$ cat config.mk
export PLATFORM = asap7
export DESIGN_NAME = inst_encoder
export DESIGN_NICKNAME = d
export VERILOG_FILES = /design/src/rtl/inst_encoder.sv
export SDC_FILE = /design/constraint.sdc
export NUM_CORES = 1
export LEC_CHECK = 0
export ABC_AREA = 1
export BUFFER_PORTS_ARGS = -buffer_cell BUFx2_ASAP7_75t_R
export CORE_MARGIN = 1
export CORE_UTILIZATION = 55
export CORNER = WC
export CTS_BUF_LIST = BUFx4_ASAP7_75t_R BUFx8_ASAP7_75t_R BUFx16f_ASAP7_75t_R
export CTS_CLUSTER_SIZE = 16
export DETAILED_ROUTE_END_ITERATION = 6
export PLACE_DENSITY = 0.83
export SLEW_MARGIN = 25
export SYNTH_ARGS = -nofsm -noshare
export SYNTH_HDL_FRONTEND = slang
export SYNTH_SLANG_ARGS = --single-unit
export TNS_END_PERCENT = 100
$ cat constraint.sdc
# times in ps, capacitances in fF
create_clock -name clk -period 608 [get_ports clk]
set_input_delay 152 -clock clk [delete_from_list [all_inputs] [get_ports clk]]
set_output_delay 152 -clock clk [all_outputs]
set_load 2 [all_outputs]
$ cat src/rtl/inst_encoder.sv
// Streaming RV32I encoder: takes one field-level request per handshake, range-checks it,
// packs the 32-bit machine word and presents it with its instruction-memory address.
module inst_encoder #(
    parameter logic [31:0] BASE_ADDR = 32'h0000_0000,
    parameter int          DEPTH     = 1024
) (
    input  logic        clk,
    input  logic        rst_n,
    input  logic        clear,
    input  logic        req_valid,
    output logic        req_ready,
    input  logic [3:0]  req_class,
    input  logic [2:0]  req_funct3,
    input  logic        req_alt,
    input  logic [4:0]  req_rd,
    input  logic [4:0]  req_rs1,
    input  logic [4:0]  req_rs2,
    input  logic [31:0] req_imm,
    output logic        out_valid,
    input  logic        out_ready,
    output logic [31:0] out_inst,
    output logic [31:0] out_addr,
    output logic        full,
    output logic        err,
    output logic [7:0]  err_cnt
);

    // One extra index bit so the counter can reach DEPTH itself.
    localparam int IW  = $clog2(DEPTH) + 1;
    localparam int IW1 = IW + 1;
    localparam logic [IW-1:0] DEPTH_I = IW'(DEPTH);
    localparam logic [IW:0]   DEPTH_P = IW1'(DEPTH);

    localparam logic [6:0] OP_R      = 7'b0110011;
    localparam logic [6:0] OP_IALU   = 7'b0010011;
    localparam logic [6:0] OP_LOAD   = 7'b0000011;
    localparam logic [6:0] OP_STORE  = 7'b0100011;
    localparam logic [6:0] OP_BRANCH = 7'b1100011;
    localparam logic [6:0] OP_JALR   = 7'b1100111;
    localparam logic [6:0] OP_LUI    = 7'b0110111;
    localparam logic [6:0] OP_AUIPC  = 7'b0010111;
    localparam logic [6:0] OP_JAL    = 7'b1101111;

    typedef enum logic [1:0] {
        ST_IDLE = 2'b00,
        ST_HOLD = 2'b01,
        ST_FULL = 2'b10
    } state_e;

    function automatic logic is_legal(
        input logic [3:0] cls,
        input logic [2:0] f3,
        input logic       alt,
        input logic       imm0
    );
        logic ok;
        case (cls)
            4'd0:       ok = !alt || (f3 == 3'd0) || (f3 == 3'd5);
            4'd1:       ok = !alt || (f3 == 3'd5);
            4'd2:       ok = !((f3 == 3'd3) || (f3 == 3'd6) || (f3 == 3'd7));
            4'd3:       ok = (f3 <= 3'd2);
            4'd4:       ok = !((f3 == 3'd2) || (f3 == 3'd3)) && !imm0;
            4'd5:       ok = (f3 == 3'd0);
            4'd6, 4'd7: ok = 1'b1;
            4'd8:       ok = !imm0;
            default:    ok = 1'b0;
        endcase
        return ok;
    endfunction

    // Immediate scrambling follows the RV32I base formats; fields a format lacks stay zero.
    function automatic logic [31:0] encode(
        input logic [3:0]  cls,
        input logic [2:0]  f3,
        input logic        alt,
        input logic [4:0]  rd,
        input logic [4:0]  rs1,
        input logic [4:0]  rs2,
        input logic [31:0] imm
    );
        logic [6:0]  f7;
        logic [11:0] i12;
        logic [31:0] w;
        f7 = alt ? 7'b0100000 : 7'b0000000;
        if ((f3 == 3'b001) || (f3 == 3'b101)) begin
            i12 = {f7, imm[4:0]};
        end else begin
            i12 = imm[11:0];
        end
        case (cls)
            4'd0:    w = {f7, rs2, rs1, f3, rd, OP_R};
            4'd1:    w = {i12, rs1, f3, rd, OP_IALU};
            4'd2:    w = {imm[11:0], rs1, f3, rd, OP_LOAD};
            4'd3:    w = {imm[11:5], rs2, rs1, f3, imm[4:0], OP_STORE};
            4'd4:    w = {imm[12], imm[10:5], rs2, rs1, f3, imm[4:1], imm[11], OP_BRANCH};
            4'd5:    w = {imm[11:0], rs1, 3'b000, rd, OP_JALR};
            4'd6:    w = {imm[31:12], rd, OP_LUI};
            4'd7:    w = {imm[31:12], rd, OP_AUIPC};
            4'd8:    w = {imm[20], imm[10:1], imm[11], imm[19:12], rd, OP_JAL};
            default: w = 32'h0000_0000;
        endcase
        return w;
    endfunction

    function automatic logic [31:0] addr_of(input logic [IW-1:0] idx);
        return BASE_ADDR + (32'(idx) * 32'd4);
    endfunction

    state_e        state_q;
    logic [IW-1:0] index_q;
    logic [IW-1:0] index_d;
    logic          out_valid_q;
    logic [31:0]   out_inst_q;
    logic [31:0]   out_addr_q;
    logic          full_q;
    logic          err_q;
    logic [7:0]    err_cnt_q;
    logic [7:0]    err_cnt_d;

    logic [IW:0]   pending_s;
    logic          full_pending_s;
    logic          ready_s;
    logic          accept_s;
    logic          legal_s;
    logic          out_fire_s;
    logic [31:0]   word_s;

    // Handshake qualifiers, word packing and next index / error count.
    always_comb begin
        pending_s      = {1'b0, index_q} + {{IW{1'b0}}, out_valid_q};
        full_pending_s = (pending_s == DEPTH_P);
        ready_s        = !clear && !full_pending_s && (!out_valid_q || out_ready);
        accept_s       = req_valid && ready_s;
        legal_s        = is_legal(req_class, req_funct3, req_alt, req_imm[0]);
        word_s         = encode(req_class, req_funct3, req_alt, req_rd, req_rs1, req_rs2, req_imm);
        out_fire_s     = out_valid_q && out_ready;
        index_d        = index_q + {{(IW-1){1'b0}}, out_fire_s};
        if (accept_s && !legal_s && (err_cnt_q != 8'hFF)) begin
            err_cnt_d = err_cnt_q + 8'd1;
        end else begin
            err_cnt_d = err_cnt_q;
        end
    end

    // Output FSM: IDLE/HOLD/FULL with registered word, address, full and error state.
    always_ff @(posedge clk or negedge rst_n) begin
        if (!rst_n) begin
            state_q     <= ST_IDLE;
            index_q     <= '0;
            out_valid_q <= 1'b0;
            out_inst_q  <= 32'h0000_0000;
            out_addr_q  <= BASE_ADDR;
            full_q      <= 1'b0;
            err_q       <= 1'b0;
            err_cnt_q   <= 8'd0;
        end else if (clear) begin
            state_q     <= ST_IDLE;
            index_q     <= '0;
            out_valid_q <= 1'b0;
            out_inst_q  <= 32'h0000_0000;
            out_addr_q  <= BASE_ADDR;
            full_q      <= 1'b0;
            err_q       <= 1'b0;
            err_cnt_q   <= 8'd0;
        end else begin
            index_q   <= index_d;
            err_cnt_q <= err_cnt_d;
            if (accept_s && !legal_s) begin
                err_q <= 1'b1;
            end
            case (state_q)
                ST_IDLE: begin
                    if (accept_s && legal_s) begin
                        state_q     <= ST_HOLD;
                        out_valid_q <= 1'b1;
                        out_inst_q  <= word_s;
                        out_addr_q  <= addr_of(index_d);
                    end
                end
                ST_HOLD: begin
                    if (accept_s && legal_s) begin
                        state_q     <= ST_HOLD;
                        out_valid_q <= 1'b1;
                        out_inst_q  <= word_s;
                        out_addr_q  <= addr_of(index_d);
                    end else if (out_fire_s) begin
                        out_valid_q <= 1'b0;
                        out_addr_q  <= addr_of(index_d);
                        if (index_d == DEPTH_I) begin
                            state_q <= ST_FULL;
                            full_q  <= 1'b1;
                        end else begin
                            state_q <= ST_IDLE;
                        end
                    end
                end
                ST_FULL: begin
                    state_q <= ST_FULL;
                end
                default: begin
                    state_q     <= ST_IDLE;
                    out_valid_q <= 1'b0;
                end
            endcase
        end
    end

    assign req_ready = ready_s;
    assign out_valid = out_valid_q;
    assign out_inst  = out_inst_q;
    assign out_addr  = out_addr_q;
    assign full      = full_q;
    assign err       = err_q;
    assign err_cnt   = err_cnt_q;

endmodule

# Word level (Yosys, flattened, before mapping)
# Cells that the tools add are included.
# totals
out_inout_bits	76
inputBits	60
reg_bits	88
wordCells	110
# op_classes
eq_ne	23
n_lt_le_gt_ge	1
muxes	33
n_addsub	3
reduce_logical	42
# op_table
op	count
$pmux W32 S9	1
$mux W32	7
$pmux W32 S2	1
$eq A4 B3 Y1 const B	4
$mux W8	2
$reduce_bool A2 Y1	7
$add A11 B1 Y12	1
$eq A12 B11 Y1 const B	1
$mux W12	1
$add A11 B1 Y11	1
$eq A11 B11 Y1 const B	1
$mux W1	11
$mux W11	1
$mux W2	5
$eq A3 B3 Y1 const B	3
$add A8 B1 Y8 const B	1
$eq A4 B2 Y1 const B	2
$logic_and A1 B1 Y1	8
$logic_not A1 Y1	8
$logic_or A1 B1 Y1	8
$ne A8 B8 Y1 const B	1
$pmux W1 S8	1
$eq A3 B2 Y1 const B	2
$mux W6	1
other kinds (19)	23

# Depth between registers and ports, before layout
# Gate-level depths: netlist of the first run.
# logic_depth
ltp_word	10
ltp_mapped	12
mapped_depth_nobuf	11

# Least setup slack after synthesis of the first run
# No wires, ideal clock.
# synth_timing
path_type	in2reg
from	input port req_class[0]
to	register out_addr_q[10] (netlist: out_addr[10])
required_time_ps	572.2
path_stages	11
arrival_ps	473.8
setup_ps	35.8
path_slack_ps	98.4
n_path_buf	1
path_cell_list	NOR2x2 -> NAND2x2 -> NOR2x2 -> INVx2 -> AO21x1 -> INVx2 -> NOR2x2 -> OAI21x1 -> BUFx6f -> NAND3x1 -> NAND2x2
# synth_via
elab_chain_len	7
word_cells_on_any_way	18
# synth_lines
item	line	source
start, declared	12	input logic [3:0] req_class,
$eq A4 B3 Y1	57	case (cls)
$reduce_or A2 Y1	57	
$pmux W1 S8 *	57	
$logic_and A1 B1 Y1 *	173, 181	
$mux W32	181	if (accept_s && legal_s) begin
$pmux W32 S2	171	case (state_q)
$mux W32	156	end else if (clear) begin
end signal, assigned	177	out_addr_q <= addr_of(index_d);
end signal, assigned	185	out_addr_q <= addr_of(index_d);
end signal, assigned	188	out_addr_q <= addr_of(index_d);
end, declared	114	logic [31:0] out_addr_q;
# Mark *: on every way between the ends. The rest lies on a longest branch, timed or not.
# A chain may end at the register's enable or synchronous reset.

# Worst setup path in the final report of the first run
# layout_timing
from	register out_valid_q (netlist: out_valid)
to	output port req_ready
# layout_via
elab_chain_len	5
word_cells_on_any_way	7
# layout_lines
item	line	source
start, declared	112	logic out_valid_q;
start signal, assigned	150	out_valid_q <= 1'b0;
start signal, assigned	159	out_valid_q <= 1'b0;
start signal, assigned	175	out_valid_q <= 1'b1;
$add A11 B1 Y12	130	pending_s = {1'b0, index_q} + {{IW{1'b0}}, out_valid_q};
$eq A12 B11 Y1	131	full_pending_s = (pending_s == DEPTH_P);
$logic_not A1 Y1	132	ready_s = !clear && !full_pending_s && (!out_valid_q || out_ready);
$logic_and A1 B1 Y1	132	
$logic_and A1 B1 Y1 *	132	
end, declared	11	output logic req_ready,
# Marks and branches as above.

==> results by group, run 1 <==
Outcome
  – Status: completed

Layout
  – Diode count: 0
  – Proportion of layout cells with a drive suffix above 1: 31.4%
  – Filler Cells Inserted: 657
  – Final cell count without fillers: 785
  – Final core utilization: 67.4%
  – Area Overhead vs Synth: 21.1%
  – # nets final: 758

Flow run
  – Maximum capacitance violations: 0

STA
  – Post-route setup TNS: 0 ps
  – RSZ-0062 raised after global routing: false
  – Worst path setup slack after routing: 24.5 ps
  – Worst clock skew on the final layout: 6.02 ps
  – Final clock period utilization by the worst path: 96.0%
  – Final max-slew violation count: 0
  – Peak Freq: 1.71 GHz
  – Final Critical Period: 584 ps
  – Final setup violation count: 0
  – Relative slew slack: 34.3%
  – Pin slew with the least headroom to its limit: 210 ps
  – Final count of hold timing violations: 0

Detailed routing
  – Via-per-instance ratio: 6.21
  – Post-detailed-route count of antenna-violating nets: 0
  – Average wire length per cell after detail routing: 1.73 um
  – Post-route DRC: 0
  – Total number of vias: 4871
  – 1st-iter DRT viols: 112
  – Total length of routed wires: 1360 um
  – DR pass1 iterations: 3

CTS
  – TritonCTS clock tree: built
  – Clock buffer count from CTS: 9
  – Postcts setup bufs: 0
  – Master cell of the clock root buffer: BUFx4
  – Clock insertion delay at the later pin of the skew report: 90 ps
  – Number of levels the H-tree was split into: 3
  – Post-CTS resize count: 0
  – Quantity of hold-fixing buffers added after cts: 0
  – Clock Sink Count: 66
  – Clock Pin Slew Worst Setup and Hold Paths: 35 ps
  – CTS Buffer Depth: 2

Synth
  – Number of warnings reported in the yosys synthesis log: 1
  – Biggest area consumer among synthesized cells: DFFASRHQNx1
  – Combined area of all synthesized cells: 68.6 um^2
  – Predominant post-synthesis flop cell: DFFASRHQNx1
  – Dominant cells by area after synthesis: DFFASRHQNx1, NAND3x1, OAI21x1
  – Area share of the largest cell type after synthesis: 36.5%
  – Number of different library cells in the post-synthesis netlist: 31
  – Most used standard cell by instance count after synthesis: INVx1
  – Post-synthesis register bit count: 66
  – Share of synthesized area occupied by flip-flops and latches: 36.5%
  – Leading post-synthesis cells by instance count: INVx1, DFFASRHQNx1, OAI21x1, NAND3x1, NOR2x1
  – Avg Inst Size Synth: 0.134 um^2
  – Share of synthesized registers carrying an async set or reset: 100%
  – Synth Instances: 513

Global route
  – Gr usage total: 9.81%
  – Via count of the first global-routing pass: 4747
  – Pin count of the biggest net entering global routing: 53
  – Overflow after GRT: 0
  – Global-route wire length before repair: 2230 um

Pwr
  – Power per cell area: 2110 nW/um^2
  – Total chip power: 175 uW
  – Clk network pwr share: 37.0%
  – Sw Ratio: 39.5%
  – Portion of total power attributed to combinational logic: 27.3%
  – Maximum vdd drop: 0.00129 V
  – Sequential share of power: 35.7%
  – Leak pwr: 0.908 uW
  – Internal cell power: 105 uW
  – NetSw: 69.2 uW

Placed design
  – DP Cell Count: 767
  – Setup WS pre-CTS: 11.7 ps
  – Detailed Place HPWL: 1130 um
  – Port Buffer Count: 114
  – Final weighted congestion in routability-driven placement: 0.529

Critical path
  – Critical setup path kind: reg2out
  – CP Data Required Time: 456 ps
  – Worst-path cell with the longest stage delay: DFFASRHQNx1
  – Data arrival at the endpoint of the critical path: 432 ps
  – Crit end category: primary output
  – Biggest cell delay along the critical path: 114 ps
  – Most prevalent standard cell on the critical path: NOR2x1
  – Crit start category: register
  – Crit-path cells: NOR2x1 > NAND2x1 > NOR2x1 > NAND3x1 > OAI21x1 > NOR2x1 > BUFx2
  – Worst Path Max Fanout: 4

Floorplanning
  – FP Rows: 41
  – Die Span X: 13.2 um
  – Area of the core: 123 um^2
  – Initial core utilization: 55.7%
  – Ports placed on the boundary: 136
  – Die height: 13.2 um
  – Overall die area: 173 um^2

Worst hold path
  – Worst min-delay path category: in2async
## registers in the layout, summed over array words and instances, names as in the netlist
| register | count |
|---|---|
| err | 1 |
| err_cnt | 8 |
| full | 1 |
| index_q | 11 |
| out_addr | 11 |
| out_inst | 31 |
| out_valid | 1 |
| state_q | 2 |
## critical path: cells and delay by family, from the launching register on
family / cells / cell delay, ps
simple gates: 5 / 168
flops: 1 / 114
compound gates: 1 / 26
buf+inv: 1 / 33
## placed cells by master (no fill, tap or decap), drive strengths merged
cell type  instances
AND2              27
AND3               3
AND4               4
AO21              22
AO22               3
AO221              1
AOI21              5
AOI22              2
BUF              138
DFFASRHQN         66
INV              111
NAND2             26
NAND3             57
NOR2              48
NOR3               5
OA21              12
OA211              1
OAI21             64
OAI22              5
OR3                6
TIEHI             66
TIELO             21
XNOR2              3
XOR2               7
## path summary, 6_finish.rpt
kind | startpoint | to | slack (ps) | cells after the start
max in group asynchronous | rst_n | out_inst[30] | 422 | 3
min | rst_n | out_addr[11] | 55 | 1
min reg2reg | err_cnt[5] | err_cnt[5] | 82 | 1
min in group clk | err_cnt[5] | err_cnt[5] | 82 | 1
max | out_valid | req_ready | 24 | 7
max reg2reg | index_q[10] | out_inst[8] | 69 | 10
## cells by family after synthesis
family                 count (synthesis)  synth area share (%)
AO/OA/AOI/OAI                        115                  18.8
XOR/XNOR                              10                  2.34
buffers and inverters                144                  11.6
flip-flops                            66                  36.5
other                                  2                 0.128
AND/OR/NAND/NOR                      176                  30.7
## layout make-up
class / instances / area, um^2 / share of cell area [%]
tie cells: 87 / 3.81 / 4.58
repair buffers: 128 / 10.0 / 12.1
well taps: 82 / 2.39 / 2.88
multi-input cells: 301 / 35.5 / 42.8
inverters: 105 / 4.75 / 5.73
flip-flops and latches: 66 / 25.0 / 30.1
clock inverters: 6 / 0.510 / 0.615
clock buffers: 10 / 1.02 / 1.23
## layer usage
metal / part of all wire, % / vias up / GRT usage (%) / wire [um]
M4: 9.6 / 85 / 2.84 / 131
M3: 50 / 317 / 19.9 / 676
M5: 4.9 / 0 / 3.96 / 67
M1: - / 1886 / - / -
M2: 36 / 2583 / 21.6 / 484
M7: 0 / - / 0 / 0
M6: 0 / 0 / 0 / 0
## stage by stage
step / cell area (um^2) / hold slack, ps
floorplan: 72.3 / 79.3
detailed placement: 81.0 / 82.8
finish: 83.0 / 55.5
global route: 83.0 / 48.4
global placement: 81.0 / 82.6
CTS: 82.5 / 82.4
## power by group through the flow
| stage | Clock [uW] | Combinational (uW) | Sequential (uW) |
|---|---|---|---|
| finish | 64.8 | 47.8 | 62.6 |
| global route | 69.4 | 50.4 | 62.7 |
| CTS | 65.9 | 46.9 | 62.6 |
| detailed placement | 0 | 46.8 | 64.3 |
| global placement | 0 | 46.4 | 64.2 |
| floorplan | 0 | 35.1 | 63.9 |
No activity file was read; power rests on OpenSTA's default activity.
==> inputs of run 2 (changes only) <==
--- a/config.mk
+++ b/config.mk
@@ -7,13 +7,14 @@
 export LEC_CHECK = 0
 export ABC_AREA = 1
 export BUFFER_PORTS_ARGS = -buffer_cell BUFx2_ASAP7_75t_R
-export CORE_MARGIN = 1
+export CORE_MARGIN = 1.5
 export CORE_UTILIZATION = 55
 export CORNER = WC
 export CTS_BUF_LIST = BUFx4_ASAP7_75t_R BUFx8_ASAP7_75t_R BUFx16f_ASAP7_75t_R
 export CTS_CLUSTER_SIZE = 16
 export DETAILED_ROUTE_END_ITERATION = 6
 export PLACE_DENSITY = 0.83
+export RECOVER_POWER = 100
 export SLEW_MARGIN = 25
 export SYNTH_ARGS = -nofsm -noshare
 export SYNTH_HDL_FRONTEND = slang
==> run 2 against run 1 <==
Sequential share of layout area rose by 0.27 points. Via count is 1.8% higher. Combinational power is 2% lower. Critical path depth increased by 2. Cell area shrank 0.88%. Non-clock buffer count decreased by 1. Worst hold slack improved by 17 ps. Wire length increased by 7.1%. Global-route usage down 0.81 points. Maximum frequency decreased by 0.54%. Clock skew up 0.47 ps. Worst setup slack worse by 3.2 ps.
==> results by group, run 2 (synthesized netlist as in run 1, its figures left out) <==
Layout
  – Commonest cells after routing, fill and taps aside: BUFx2, INVx1, DFFASRHQNx1, TIEHIx1, OAI21x1
  – Number of flip-flops in the largest register: 31
  – Proportion of layout cells with a drive suffix above 1: 30.8%
  – Area Overhead vs Synth: 20.0%
  – Final Cell Area: 82.3 um^2
  – Diode count: 0
  – # nets final: 757
  – Commonest non-fill, non-tap cell in the layout: BUFx2

Pwr
  – Maximum vdd drop: 0.00143 V
  – NetSw: 69.5 uW
  – Sw Ratio: 39.4%
  – Clk network pwr share: 37.9%
  – Portion of total power attributed to combinational logic: 26.6%
  – Sequential share of power: 35.5%
  – Power per cell area: 2140 nW/um^2
  – Internal cell power: 106 uW
  – Leak pwr: 0.890 uW

Detailed routing
  – Post-route DRC: 0
  – Total number of vias: 4957
  – Average wire length per cell after detail routing: 1.86 um
  – Post-detailed-route count of antenna-violating nets: 0
  – Total length of routed wires: 1460 um
  – 1st-iter DRT viols: 142
  – Via-per-instance ratio: 6.34
  – DR pass1 iterations: 3

Global route
  – Grt M2 use: 19.4%
  – Global-route wire length before repair: 2320 um
  – M4 usage: 3.17%
  – Gr usage total: 9.00%
  – Via count of the first global-routing pass: 4759
  – Overflow after GRT: 0
  – Pin count of the biggest net entering global routing: 51
  – Most crowded layer after global routing: M2
  – Routing usage on M3: 18.3%

CTS
  – Clock insertion delay at the later pin of the skew report: 91 ps
  – Number of levels the H-tree was split into: 3
  – Quantity of hold-fixing buffers added after cts: 0
  – Clock buffer count from CTS: 9
  – TritonCTS clock tree: built
  – CTS Buffer Depth: 2
  – Master cell of the clock root buffer: BUFx4
  – Postcts setup bufs: 0
  – Clock Sink Count: 66
  – Post-CTS resize count: 0
  – Clock Pin Slew Worst Setup and Hold Paths: 35 ps

Floorplanning
  – Die Span X: 14.2 um
  – Die height: 14.2 um
  – Area of the core: 120 um^2
  – Overall die area: 201 um^2
  – Initial core utilization: 57.1%
  – FP Rows: 40
  – Ports placed on the boundary: 136

Placed design
  – Port Buffer Count: 114
  – Final weighted congestion in routability-driven placement: 0.524
  – Detailed Place HPWL: 1210 um
  – Placed inst area: 80.7 um^2

STA
  – Final Critical Period: 587 ps
  – Post-route setup TNS: 0 ps
  – Final max-slew violation count: 0
  – Relative slew slack: 30.7%
  – Final count of hold timing violations: 0
  – Peak Freq: 1.70 GHz
  – Final setup violation count: 0
  – Worst clock skew on the final layout: 6.49 ps
  – RSZ-0062 raised after global routing: false
  – Pin slew with the least headroom to its limit: 222 ps
  – Final clock period utilization by the worst path: 96.5%

Critical path
  – Worst Path Max Fanout: 12
  – CP Data Required Time: 669 ps
  – Crit start category: register
  – Critical setup path kind: reg2reg
  – Data arrival at the endpoint of the critical path: 648 ps
  – Crit end category: register

Worst hold path
  – Worst min-delay path category: in2async

Flow run
  – Maximum capacitance violations: 0

Outcome
  – Status: completed
## run 2: cell types whose count changed in the layout (fill, tap and decap cells not counted), sizes merged
cell / previous run / this run
BUF: 138 / 137
## run 2: stage by stage
stage                     instances  total power, uW  setup slack [ps]  util, %  hold slack [ps]
after CTS                       780              177              23.0     68.5             82.5
after floorplan                 598             99.0              98.4        -             79.3
after global placement          764              110              36.7     67.2             82.3
after global routing            782              183              2.72     68.5             72.2
final                           782              176              21.3     68.5             72.2
after detailed placement        764              111              25.5     67.2             82.9
## run 2: worst max-delay path, cell delays in order (launching register included)
cell	delay, ps
DFFASRHQNx1	104
INVx1	48
AND4x1	55
AND3x1	52
INVx1	22
NAND3x1	55
OAI21x1	42
INVx1	104
OAI21x1	49
NAND2x2	22
## run 2: power groups by stage
stage	clock network [uW]	logic [uW]	registers, uW
finish	66.8	46.9	62.6
global route	70.4	49.6	62.7
CTS	67.3	46.8	62.6
detailed placement	0	46.8	64.3
global placement	0	46.2	64.2
floorplan	0	35.1	63.9
## run 2: metal layers
metal  part of all wire, %  wire, um
M2                      35       510
M3                      49       717
M4                      10       150
M5                     5.5        80
M6                       0         0
M7                       0         0
## run 2: path summary, 6_finish.rpt
kind / slack [ps] / depth (start not counted) / endpoint / startpoint
max in group asynchronous: 293 / 3 / out_inst[26] / rst_n
setup reg to reg: 21 / 9 / out_addr[3] / index_q[10]
hold reg to reg: 81 / 1 / out_inst[26] / out_inst[26]
min in group clk: 81 / 1 / out_inst[26] / out_inst[26]
setup / recovery: 21 / 9 / out_addr[3] / index_q[10]
hold / removal: 72 / 1 / index_q[9] / rst_n
## run 2: cell type report
cell class,count,area (um^2)
tap,80,2.33
fill,641,37.8
multi-input combinational,301,35.4
clock buffer,10,1.09
sequential,66,25.0
inverter,105,4.69
timing repair buffer,127,9.40
tie,87,3.81
clock inverter,6,0.496
==> inputs of run 3 (changes only) <==
--- a/config.mk
+++ b/config.mk
@@ -7,8 +7,10 @@
 export LEC_CHECK = 0
 export ABC_AREA = 1
 export BUFFER_PORTS_ARGS = -buffer_cell BUFx2_ASAP7_75t_R
+export CELL_PAD_IN_SITES_DETAIL_PLACEMENT = 0
+export CELL_PAD_IN_SITES_GLOBAL_PLACEMENT = 2
 export CORE_MARGIN = 1.5
-export CORE_UTILIZATION = 55
+export CORE_UTILIZATION = 35
 export CORNER = WC
 export CTS_BUF_LIST = BUFx4_ASAP7_75t_R BUFx8_ASAP7_75t_R BUFx16f_ASAP7_75t_R
 export CTS_CLUSTER_SIZE = 16
==> run 3 against run 2 <==
Combinational power about the same. Sequential share of layout area down 0.25 points. Clock skew about the same. Via count down 1.9%. Utilization down 25 points. Count of clock-buffer cells in the layout down 1. Non-clock buffer count up 2. Worst hold slack better by 9.0 ps. Critical endpoint is now req_ready. Largest power group unchanged. Highest routed layer unchanged.
==> results by group, run 3 (synthesized netlist as in run 1, its figures left out) <==
Outcome
  – Status: completed

CTS
  – Clock Sink Count: 66
  – CTS Buffer Depth: 2
  – Clock insertion delay at the later pin of the skew report: 94 ps
  – TritonCTS clock tree: built
  – Master cell of the clock root buffer: BUFx4
  – Clock Pin Slew Worst Setup and Hold Paths: 36 ps
  – Quantity of hold-fixing buffers added after cts: 0
  – Number of levels the H-tree was split into: 3
  – Clock buffer count from CTS: 9

Layout
  – Filler Cells Inserted: 1041
  – Area Overhead vs Synth: 21.0%
  – Commonest non-fill, non-tap cell in the layout: BUFx2
  – Final cell count without fillers: 806
  – Commonest cells after routing, fill and taps aside: BUFx2, INVx1, DFFASRHQNx1, TIEHIx1, OAI21x1
  – Diode count: 0
  – # nets final: 759
  – Proportion of layout cells with a drive suffix above 1: 31.1%
  – Number of flip-flops in the largest register: 31

Flow run
  – Maximum capacitance violations: 0

Critical path
  – Worst Path Max Fanout: 4
  – Critical setup path kind: reg2out
  – Crit end category: primary output
  – Crit start category: register
  – CP Data Required Time: 456 ps
  – Data arrival at the endpoint of the critical path: 428 ps

Global route
  – M4 usage: 3.48%
  – Pin count of the biggest net entering global routing: 43
  – Routing usage on M3: 12.6%
  – Grt M2 use: 15.1%
  – Via count of the first global-routing pass: 4708
  – Most crowded layer after global routing: M2
  – Global-route wire length before repair: 2450 um
  – Overflow after GRT: 0
  – Gr usage total: 6.75%

Detailed routing
  – M3 wire len: 705 um
  – Post-route DRC: 0
  – Wire length on M2: 624 um
  – Via-per-instance ratio: 6.03
  – Total length of routed wires: 1560 um
  – 1st-iter DRT viols: 114
  – M4 Routed Length: 151 um
  – Post-detailed-route count of antenna-violating nets: 0
  – Average wire length per cell after detail routing: 1.93 um
  – Total number of vias: 4862
  – DR pass1 iterations: 3

Worst hold path
  – Worst min-delay path category: reg2reg

Floorplanning
  – Area of the core: 192 um^2
  – Initial core utilization: 35.7%
  – Die Span X: 17.0 um
  – Ports placed on the boundary: 136
  – FP Rows: 51
  – Die height: 17.0 um
  – Overall die area: 289 um^2

Pwr
  – Leak pwr: 0.893 uW
  – Power per cell area: 2090 nW/um^2
  – Maximum vdd drop: 0.000651 V

STA
  – Pin slew with the least headroom to its limit: 296 ps
  – Peak Freq: 1.72 GHz
  – Relative slew slack: 7.62%
  – Final clock period utilization by the worst path: 95.4%
  – Final setup violation count: 0
  – Post-route setup TNS: 0 ps
  – Worst clock skew on the final layout: 6.48 ps
  – Final Critical Period: 580 ps
  – Final count of hold timing violations: 0
  – RSZ-0062 raised after global routing: false
  – Final max-slew violation count: 0

Placed design
  – DP Cell Count: 786
  – Port Buffer Count: 114
  – Final weighted congestion in routability-driven placement: 0.545
  – Detailed Place HPWL: 1270 um
run 3: repair_timing:
| action | in CTS | in global routing |
|---|---|---|
| setup buffers | 0 | 4 |
| endpoints found under the setup margin | 0 | 1 |
| gates resized for setup | 0 | 0 |
run 3: critical path, stage by stage (launching register included):
cell and delay, ps:
DFFASRHQNx1 116, NOR2x1 51, NAND2x1 25, NOR2x1 31, NAND3x1 20, OAI21x1 31
NOR2x1 22, BUFx2 36
run 3: path summary, 6_finish.rpt:
| check | cells after the start | slack [ps] | end | start |
|---|---|---|---|---|
| worst max-delay path | 7 | 28 | req_ready | index_q[0] |
| worst min register to register | 1 | 81 | out_inst[8] | out_inst[8] |
| max in group asynchronous | 2 | 280 | index_q[10] | rst_n |
| worst max register to register | 10 | 43 | out_inst[10] | index_q[10] |
| worst min-delay path | 1 | 81 | out_inst[8] | out_inst[8] |
| min in group asynchronous | 1 | 112 | out_addr[12] | rst_n |
run 3: power by group:
group          total, uW  internal [uW]  switching (uW)  leakage (uW)
sequential          62.5           60.2            2.25         0.121
combinational       47.1           17.0            29.4         0.749
clock               64.1           24.7            39.4        0.0230
total                174            102            71.0         0.893
run 3: through the flow:
step           hold WS [ps]  worst slack (ps)  util [%]  area (um^2)  power, uW
2_1_floorplan          79.3              98.4         -         72.3       99.0
3_3_place_gp           82.6              30.4      42.5         81.5        112
3_5_place_dp           82.3              24.6      42.5         81.5        112
4_1_cts                82.2              15.4      43.2         82.9        176
5_1_grt                83.1              5.91      43.3         83.0        182
6_report               81.2              28.2      43.3         83.0        174
run 3: final cells by class:
type / count / area, um^2 / share of cell area, %
multi-input combinational: 301 / 35.4 / 42.7
timing repair buffer: 129 / 9.55 / 11.5
sequential: 66 / 25.0 / 30.2
clock buffer: 9 / 0.919 / 1.11
tap: 102 / 2.97 / 3.58
inverter: 105 / 4.72 / 5.69
tie: 87 / 3.81 / 4.59
clock inverter: 7 / 0.539 / 0.650
run 3: routing by layer:
layer  share of wire, %  vias up
M7                    0        -
M6                    0        0
M5                  4.9        0
M4                  9.7       78
M3                   45      248
M2                   40     2648
M1                    -     1888
